[src/rtl/asic_por_seq.sv]
// asic_por_seq -- core-side power-on sequencer for the IO ring.
//
// Synchronizes and qualifies the ring's asynchronous `poc` net. Once the IO
// supply is valid it first grants pad output enables, then releases core
// reset. Any captured `poc` reassertion collapses everything back to the safe
// state.
//
// Parameters:
//   SYNC_STAGES   synchronizer depth for poc (>=2)
//   STABLE_CYCLES cycles synchronized poc must stay low before io_en (>=1)
//   IO_TO_CORE    cycles from io_en rising to core_rst falling (>=1)
//
// Ports:
//   clk        in   sequencer clock
//   rst        in   asynchronous active-high reset
//   poc        in   1 = IO supply invalid (asynchronous)
//   hold       in   synchronous hold; blocks OFF->STABLE and IO_ON->RUN
//   io_en      out  pad output-enable permission
//   core_rst   out  active-high core reset
//   ready      out  sequence complete (~core_rst)
//   glitch_cnt out  saturating count of poc reassertions while in RUN
//
// Build option: define ASIC_POR_GLITCH_CNT_EN to implement glitch_cnt;
// otherwise it is tied to zero and no counter flops exist.

module asic_por_seq #(
  parameter int unsigned SYNC_STAGES   = 2,
  parameter int unsigned STABLE_CYCLES = 1024,
  parameter int unsigned IO_TO_CORE    = 16
) (
  input  logic       clk,
  input  logic       rst,
  input  logic       poc,
  input  logic       hold,
  output logic       io_en,
  output logic       core_rst,
  output logic       ready,
  output logic [7:0] glitch_cnt
);

  localparam int unsigned MAX_CNT = (STABLE_CYCLES > IO_TO_CORE) ? STABLE_CYCLES : IO_TO_CORE;
  localparam int unsigned CW      = $clog2(MAX_CNT) + 1;
  localparam logic [CW-1:0] STABLE_LAST = CW'(STABLE_CYCLES - 1);
  localparam logic [CW-1:0] IO_LAST     = CW'(IO_TO_CORE - 1);

  typedef enum logic [1:0] {
    OFF    = 2'd0,
    STABLE = 2'd1,
    IO_ON  = 2'd2,
    RUN    = 2'd3
  } state_t;

  state_t                 state, state_d;
  logic [CW-1:0]          cnt, cnt_d;
  logic [SYNC_STAGES-1:0] sync;
  logic                   poc_s;
  logic                   io_en_d, core_rst_d;

  // Synchronizer resets to all-ones so poc reads as asserted out of reset.
  always_ff @(posedge clk or posedge rst) begin
    if (rst) sync <= '1;
    else     sync <= {sync[SYNC_STAGES-2:0], poc};
  end

  assign poc_s = sync[SYNC_STAGES-1];

  always_ff @(posedge clk or posedge rst) begin
    if (rst) begin
      state    <= OFF;
      cnt      <= '0;
      io_en    <= 1'b0;
      core_rst <= 1'b1;
      ready    <= 1'b0;
    end else begin
      state    <= state_d;
      cnt      <= cnt_d;
      io_en    <= io_en_d;
      core_rst <= core_rst_d;
      ready    <= ~core_rst_d;
    end
  end

  always_comb begin
    state_d = state;
    cnt_d   = cnt;
    if (poc_s) begin
      state_d = OFF;
    end else begin
      unique case (state)
        OFF: begin
          if (!hold) state_d = STABLE;
        end
        STABLE: begin
          if (cnt == STABLE_LAST) state_d = IO_ON;
          else                    cnt_d   = cnt + 1'b1;
        end
        IO_ON: begin
          if (cnt >= IO_LAST && !hold) state_d = RUN;
          else if (cnt < IO_LAST)      cnt_d   = cnt + 1'b1;
        end
        RUN: ;
        default: state_d = OFF;
      endcase
    end
    // Counter restarts on every state change.
    if (state_d != state) cnt_d = '0;
    // Outputs are registered from the next-state decode so they move with the state.
    io_en_d    = (state_d == IO_ON) || (state_d == RUN);
    core_rst_d = (state_d != RUN);
  end

`ifdef ASIC_POR_GLITCH_CNT_EN
  logic       glitch_inc;
  logic [7:0] glitch_q;

  assign glitch_inc = poc_s && (state == RUN);

  always_ff @(posedge clk or posedge rst) begin
    if (rst)                             glitch_q <= '0;
    else if (glitch_inc && glitch_q != '1) glitch_q <= glitch_q + 8'd1;
  end

  assign glitch_cnt = glitch_q;
`else
  assign glitch_cnt = '0;
`endif

endmodule
[config.mk]
export PLATFORM = ihp-sg13g2
export DESIGN_NAME = asic_por_seq
export DESIGN_NICKNAME = d
export VERILOG_FILES = /design/src/rtl/asic_por_seq.sv
export SDC_FILE = /design/constraint.sdc
export NUM_CORES = 1
export LEC_CHECK = 0
export BUFFER_PORTS_ARGS = -buffer_cell sg13g2_buf_2
export CAP_MARGIN = 25
export CORE_AREA = 25 25 88 91
export DETAILED_ROUTE_END_ITERATION = 12
export DIE_AREA = 0 0 113 116
export GPL_TIMING_DRIVEN = 0
export PLACE_DENSITY = 0.65
export SLEW_MARGIN = 20
export SYNTH_ARGS = -nofsm -noshare
export SYNTH_HDL_FRONTEND = slang
export SYNTH_SLANG_ARGS = --single-unit
[constraint.sdc]
create_clock -name clk -period 1.2 [get_ports clk]
set_clock_uncertainty 0.15 [all_clocks]
set_input_delay 0.24 -clock clk [delete_from_list [all_inputs] [get_ports clk]]
set_output_delay 0.24 -clock clk [all_outputs]
set_load 0.01 [all_outputs]
==> flow_summary.yaml, run 1 <==
run_status:
  status: "finished with violations"
  failed_checks: "setup timing"
synthesis:
  syn_inst: 106
  synth_compound_area_share_pct: 7.69
  synth.area.top_cells: "dfrbpq_1 (48%), nor3_1 (4.7%), nor2_1 (4.6%)"
  syn-cell-area_um2: 1720
  yosysTopAreaCellShare_pct: 48.4
  synth_comb_area_leader: "simple AND/OR/NAND/NOR gates"
  ys_seq_elements: 17
  synth-simple-area-share_pct: 28.8
  synth_xor_xnor_area_share_pct: 5.06
  yosysUniqueCellTypes: 29
  yosysWarnings: 1
  synth_mux_area_share_pct: 1.05
  postSynthAreaPerCell_um2: 16.2
  synth_top_area_cell: "dfrbpq_1"
  synth_ff_type: "dfrbpq_1"
  ys_seq_area_share_pct: 48.4
route:
  drt_iter0_drc: 87
  wl_um: 3650
  via_count: 901
  drt.antenna.violating_nets: 0
  viasPerCell: 5.70
  post-route-drc-count: 0
  wl_per_cell_um: 23.1
  drt_pass1_iterations: 4
sta:
  tightest_slew_ns: 0.267
  finalMaxSlewViolations: 0
  max_freq_mhz: 819
  fin_crit_ns: 1.22
  rsz0062_at_grt: "yes"
  period_share_pct: 102
  drv_fanout: 0
  finalSetupViolations: 3
  setup_ws_ns: -0.0213
  slew_headroom_pct: 89.4
  hold_violations: 0
global_route:
  grt_pass1_wl_um: 5420
  grt_max_degree: 9
  grt_pass1_vias: 848
  grt-ovfl-total: 0
  antenna_found_initial: 0
  grtUsageTotal_pct: 3.86
place:
  gp_congestion: 0.518
  dpl_cell_area_um2: 1860
  dp.cells: 123
  dp_hpwl_um: 2220
  portBuffers: 6
  dp_slack_ns: -0.197
hold_path:
  hold_class: "reg -> reg"
  min_path_cells: 0
floorplan:
  fp.coreArea_um2: 4010
  die_h_um: 116
  taps: 0
  start_util_pct: 42.9
  die_w_um: 113
  rows: 17
  dieArea_um2: 13100
  ios: 15
critical_path:
  crit_top_cell: "nor4_2"
  cp_slowest_stage_delay_ns: 0.20
  worst_ep_required_time_ns: 1.11
  cp-start-kind: "register"
  path_max_fanout: 2
  crit_chain: "nor4_2 -> and3_1 -> a221oi_1 -> buf_4 -> buf_8 -> nor4_2"
  cp-end-kind: "register"
  worstRegToRegCells: 6
  cp.arrival_ns: 1.13
  slowest_stage: "dfrbpq_2"
  critPathKind: "reg -> reg"
finish:
  layout_common_cells: "buf_1 (29), buf_2 (13), inv_1 (11), nor2_1 (11), dfrbpq_2 (9)"
  nNetsFinal: 161
  areaGrowthSynthToFinish_pct: 37.7
  final_common_cell: "buf_1"
  fin_area_um2: 2370
  drive_above_1_share_pct: 30.4
  utilization_pct: 59.1
  antennaDiodeCount: 0
  n_fill_cell: 219
  instances_no_fill: 158
clock_network:
  cts_buffers: 5
  root_buffer: "buf_2"
  clk_pin_slew_ns: 0.05
  cts_sinks: 17
  cts_tree: "built"
  clkLatencyLatePin_ns: 0.19
  clock_path_buffers: 2
  cts_htree_levels: 2
power_and_ir_drop:
  peakVddDrop_uv: 4240
  p_total_mw: 1.12
  p_leak_nw: 117
  powerDensity_nw_per_um2: 471
run:
  maxCapViolations: 0
## per-stage QoR
| stage | hold WS [ns] | setup TNS [ns] |
|---|---|---|
| floorplan | 0.0336 | 0 |
| global placement | 0.0344 | -0.791 |
| detailed placement | 0.0380 | -2.31 |
| CTS | 0.0533 | 0 |
| global route | 0.0630 | -0.634 |
| finish | 0.0504 | -0.0346 |
## final cells by class
class                           instances  area, um^2  share of cell area, %
Buffer                                 10        96.2                   4.06
Clock buffer                            5        45.4                   1.91
Clock inverter                          3        16.3                  0.689
Inverter                                8        43.5                   1.84
Multi-Input combinational cell         69         829                   35.0
Sequential cell                        17         849                   35.8
Tie cell                                8        58.1                   2.45
Timing Repair Buffer                   38         434                   18.3
## layer usage
layer | up-vias | share of wire [%] | GRT usage, % | wire length [um]
Metal5 | - | 0.30 | 0 | 11
Metal1 | 471 | - | - | -
Metal3 | 37 | 40 | 5.96 | 1470
Metal2 | 391 | 53 | 9.74 | 1930
Metal4 | 2 | 6.4 | 0.105 | 232
## where the power goes
group	internal, mW	total, mW	switching (mW)
registers	0.776	0.782	0.00641
clock network	0.0900	0.214	0.124
logic	0.0638	0.120	0.0566
## cells by family after synthesis
logic type,count (synthesis)
AND/OR/NAND/NOR,51
buffers and inverters,19
flip-flops,17
AO/OA/AOI/OAI,11
XOR/XNOR,6
multiplexers,1
other,1
## state kept, by name, summed over array words and instances, names as in the netlist
signal / count
state: 1
core_rst: 1
io_en: 1
cnt: 11
sync: 2
ready: 1
## repair_timing
item / in CTS / in global routing
endpoints found under the hold margin: 1 / 0
setup buffers: 20 / 9
hold buffers: 1 / 0
setup endpoints to repair: 12 / 14
gates resized for setup: 16 / 21
pin swaps: 6 / 18
## synth_stat cells, types with 2 or more instances
cell,n
nor2_1,11
a21o_1,3
a221oi_1,4
nor4_1,4
nand2_1,2
nand3b_1,2
buf_1,8
nand2b_1,3
nor3_1,9
dfrbpq_1,17
nor4_2,2
inv_1,8
o21ai_1,3
nand3_1,4
and2_1,3
nand4_1,3
nor2b_1,4
xnor2_1,5
## path summary, 6_finish.rpt
| path | startpoint | to | slack [ns] |
|---|---|---|---|
| max | cnt[6] | cnt[2] | -0.02 |
| min | sync[0] | sync[1] | 0.05 |
| max reg2reg | cnt[6] | cnt[2] | -0.02 |
| min reg2reg | sync[0] | sync[1] | 0.05 |
| max in group asynchronous | rst | cnt[8] | 0.14 |
| min in group asynchronous | rst | state[0] | 0.16 |
## worst max-delay path, delay by kind of cell (launching register included)
family	cells	cell delay, ns
simple gates	3	0.45
flops	1	0.20
buf+inv	2	0.20
compound gates	1	0.10
Note: power is estimated with default switching activity, not from simulation.
==> run 2: changes to the inputs <==
- clock period: 1.2 -> 1.3 ns (I/O delays scaled with it)
==> flow_summary.yaml, run 2 (synthesis results as in run 1) <==
sta:
  setup_tns_ns: 0
  finalMaxSlewViolations: 0
  period_share_pct: 96.6
  hold_violations: 0
  finalSetupViolations: 0
  setup_ws_ns: 0.0442
  max_freq_mhz: 796
  drv_fanout: 0
  fin_crit_ns: 1.26
  tightest_slew_ns: 0.247
  slew_headroom_pct: 90.2
critical_path:
  path_max_fanout: 6
  cp.arrival_ns: 1.15
  cp-start-kind: "register"
  cp-end-kind: "register"
  critPathKind: "reg -> reg"
  worst_ep_required_time_ns: 1.20
floorplan:
  die_w_um: 113
  die_h_um: 116
  taps: 0
  start_util_pct: 42.9
  ios: 15
  fp.coreArea_um2: 4010
  dieArea_um2: 13100
  rows: 17
route:
  viasPerCell: 5.76
  post-route-drc-count: 0
  drt.antenna.violating_nets: 0
  drt_pass1_iterations: 4
  drt_iter0_drc: 42
  wl_um: 3270
  via_count: 829
  wl_per_cell_um: 22.7
finish:
  layout_common_cells: "buf_1 (18), buf_2 (13), inv_1 (11), nor2_1 (11), dfrbpq_1 (10)"
  nNetsFinal: 147
  fin_area_um2: 2100
  drive_above_1_share_pct: 23.6
  top_regs: "cnt: 11 flops, sync: 2 flops"
  final_common_cell: "buf_1"
  largest_reg_flops: 11
  n_fill_cell: 236
  top_register: "cnt"
  areaGrowthSynthToFinish_pct: 21.7
  antennaDiodeCount: 0
power_and_ir_drop:
  pwr-share-clk_pct: 19.6
  intPower_mw: 0.835
  p_sw_mw: 0.164
  combPwrFrac_pct: 7.9
  switching_share_pct: 16.4
  powerDensity_nw_per_um2: 476
  p_leak_nw: 129
  peakVddDrop_uv: 4420
  power_frac_seq_pct: 72.5
clock_network:
  cts_htree_levels: 2
  clock_path_buffers: 2
  cts_tree: "built"
  clkLatencyLatePin_ns: 0.19
  cts_buffers: 5
  clk_pin_slew_ns: 0.05
  root_buffer: "buf_2"
  cts_sinks: 17
global_route:
  grt_max_degree: 9
  grt_pass1_vias: 767
  grtUsageTotal_pct: 3.59
  grt_pass1_wl_um: 5050
  antenna_found_initial: 0
  grt-ovfl-total: 0
place:
  dpl_cell_area_um2: 1860
  dp_hpwl_um: 2220
  gp_congestion: 0.518
  portBuffers: 6
  dp_slack_ns: -0.0973
run:
  maxCapViolations: 0
run_status:
  status: "completed"
hold_path:
  hold_class: "reg -> reg"
-- run 2: cell type report --
cell class                 count  area [um^2]  share of cell area (%)
clock inverter                 3         16.3                   0.779
tie                            8         58.1                    2.77
buffer                        11          105                    5.02
multi-input combinational     69          757                    36.1
inverter                       8         43.5                    2.08
sequential                    17          846                    40.3
timing repair buffer          23          225                    10.7
clock buffer                   5         45.4                    2.16
-- run 2: metrics by stage --
step	instances	utilization, %	hold slack (ns)	power [mW]
6_report	144	52.3	0.0503	0.998
5_1_grt	144	52.3	0.0630	1.04
4_1_cts	137	49.6	0.0145	0.996
3_5_place_dp	123	46.3	0.0380	0.794
3_3_place_gp	119	45.6	0.0344	0.788
2_1_floorplan	113	-	0.0336	0.776
-- run 2: repair_timing --
item	in CTS	in global routing
pin swaps	3	4
gates cloned	0	0
endpoints found under the hold margin	0	1
setup buffers	6	6
hold buffers	0	1
setup endpoints to repair	11	12
resized for setup	7	9
-- run 2: layer usage --
metal	track usage [%]	routed length, um	vias up
Metal3	5.71	1340	30
Metal4	0	205	0
Metal2	8.93	1720	357
Metal5	0	0	-
Metal1	-	-	442
-- run 2: final timing paths --
kind | from | end | slack (ns) | cells past startpoint
min reg2reg | sync[0] | sync[1] | 0.05 | 0
max in group asynchronous | rst | cnt[8] | 0.25 | 4
max | cnt[6] | cnt[1] | 0.04 | 6
min in group asynchronous | rst | state[0] | 0.18 | 2
max reg2reg | cnt[6] | cnt[1] | 0.04 | 6
min | sync[0] | sync[1] | 0.05 | 0
-- run 2: critical path, cell delays in order (launching register included) --
cell      delay, ns
dfrbpq_2       0.22
nor4_2         0.16
buf_1          0.10
nand4_1        0.13
buf_4          0.12
a21o_1         0.12
a221oi_1       0.13
-- run 2: power groups by stage --
stage / sequential (mW) / clock [mW] / combinational [mW]
2_1_floorplan: 0.729 / 0 / 0.0471
3_3_place_gp: 0.731 / 0 / 0.0576
3_5_place_dp: 0.731 / 0 / 0.0627
4_1_cts: 0.722 / 0.205 / 0.0692
5_1_grt: 0.723 / 0.227 / 0.0883
6_report: 0.723 / 0.196 / 0.0791
==> run 3: changes to the inputs <==
- RECOVER_POWER: not set -> 100
==> flow_summary.yaml, run 3 (synthesis results as in run 1) <==
run_status:
  status: "completed"
hold_path:
  hold_class: "reg -> reg"
power_and_ir_drop:
  p_total_mw: 0.999
  powerDensity_nw_per_um2: 478
  p_leak_nw: 129
  peakVddDrop_uv: 4420
global_route:
  grtUsageTotal_pct: 3.59
  grt_pass1_vias: 767
  grt-ovfl-total: 0
  antenna_found_initial: 0
  grt_max_degree: 9
  grt_pass1_wl_um: 5050
floorplan:
  fp.coreArea_um2: 4010
  rows: 17
  dieArea_um2: 13100
  taps: 0
  start_util_pct: 42.9
  ios: 15
  die_h_um: 116
  die_w_um: 113
clock_network:
  clock_path_buffers: 2
  cts_sinks: 17
  clkLatencyLatePin_ns: 0.19
  cts_htree_levels: 2
  clk_pin_slew_ns: 0.06
  root_buffer: "buf_2"
  cts_buffers: 5
  cts_tree: "built"
finish:
  nNetsFinal: 147
  top_register: "cnt"
  final_common_cell: "buf_1"
  largest_reg_flops: 11
  top_regs: "cnt: 11 flops, sync: 2 flops"
  utilization_pct: 52.2
  fin_area_um2: 2090
  areaGrowthSynthToFinish_pct: 21.5
  layout_common_cells: "buf_1 (20), buf_2 (11), inv_1 (11), nor2_1 (11), dfrbpq_1 (10)"
  n_fill_cell: 237
  drive_above_1_share_pct: 22.2
  antennaDiodeCount: 0
  instances_no_fill: 144
place:
  dpl_cell_area_um2: 1860
  dp_hpwl_um: 2220
  dp.cells: 123
  gp_congestion: 0.518
  portBuffers: 6
critical_path:
  critPathKind: "reg -> reg"
  cpLargestDelayFamily: "simple AND/OR/NAND/NOR gates"
  crit_chain: "nor4_2 -> buf_1 -> nand4_1 -> buf_4 -> a21o_1 -> a221oi_1"
  slowest_stage: "dfrbpq_2"
  cp-end-kind: "register"
  cp.arrival_ns: 1.15
  path_max_fanout: 6
  cp_slowest_stage_delay_ns: 0.22
  crit_buf_inv: 2
  worst_ep_required_time_ns: 1.20
  cp-start-kind: "register"
sta:
  slew_headroom_pct: 90.1
  finalMaxSlewViolations: 0
  finalSetupViolations: 0
  tightest_slew_ns: 0.247
  fin_crit_ns: 1.25
  max_freq_mhz: 798
  drv_fanout: 0
  period_share_pct: 96.4
  hold_violations: 0
route:
  drt_iter0_drc: 55
  viasPerCell: 5.79
  wl_um: 3280
  drt.antenna.violating_nets: 0
  wl_per_cell_um: 22.8
  drt_pass1_iterations: 4
  post-route-drc-count: 0
  via_count: 834
run:
  maxCapViolations: 0
## run 3: cell count changes in the layout (fill, tap and decap cells not counted)
cell | before | now
buf_1 | 18 | 20
buf_2 | 13 | 11
## run 3: report_power, final
part	internal (mW)	switching [mW]
Clock	0.0831	0.114
Sequential	0.716	0.00718
Combinational	0.0354	0.0437
Total	0.835	0.165
## run 3: what timing repair did
action                                  CTS  global route
pin swaps                                 3             4
gates resized for setup                   7             9
hold buffers                              0             1
endpoints found under the hold margin     0             1
endpoints found under the setup margin   11            12
setup buffers                             6             6
## run 3: stage by stage
step                      hold WS (ns)  setup WS, ns  TNS, ns
after CTS                       0.0145        0.0104        0
after floorplan                 0.0336         0.171        0
final                           0.0503        0.0474        0
after global routing            0.0630       -0.0415  -0.0602
after global placement          0.0344       -0.0133  -0.0172
after detailed placement        0.0380       -0.0973   -0.771
## run 3: cell type report
| class | instances | area (um^2) | area share (%) |
|---|---|---|---|
| buffer | 11 | 105 | 5.03 |
| clock buffer | 5 | 45.4 | 2.17 |
| clock inverter | 3 | 16.3 | 0.781 |
| inverter | 8 | 43.5 | 2.08 |
| multi-input combinational | 69 | 757 | 36.2 |
| sequential | 17 | 846 | 40.4 |
| tie | 8 | 58.1 | 2.78 |
| timing repair buffer | 23 | 221 | 10.6 |
## run 3: worst reg2reg max path: cells and delay by family (launching register included)
kind / cells / stage delay, ns
compound gates: 2 / 0.25
buf+inv: 2 / 0.22
flops: 1 / 0.22
simple gates: 2 / 0.29
## run 3: final timing paths
check,startpoint,end,slack [ns],depth (start not counted)
max,cnt[6],cnt[1],0.05,6
min,sync[0],sync[1],0.05,0
max reg2reg,cnt[6],cnt[1],0.05,6
min reg2reg,sync[0],sync[1],0.05,0
max in group asynchronous,rst,cnt[8],0.25,4
min in group asynchronous,rst,state[0],0.17,2
## run 3: per-layer routing
metal	vias to the layer above	GRT usage, %	share of wire [%]	wire length, um
Metal1	444	-	-	-
Metal2	358	8.93	53	1730
Metal3	29	5.71	41	1360
Metal4	3	0	5.8	189
Metal5	-	0	0.15	5
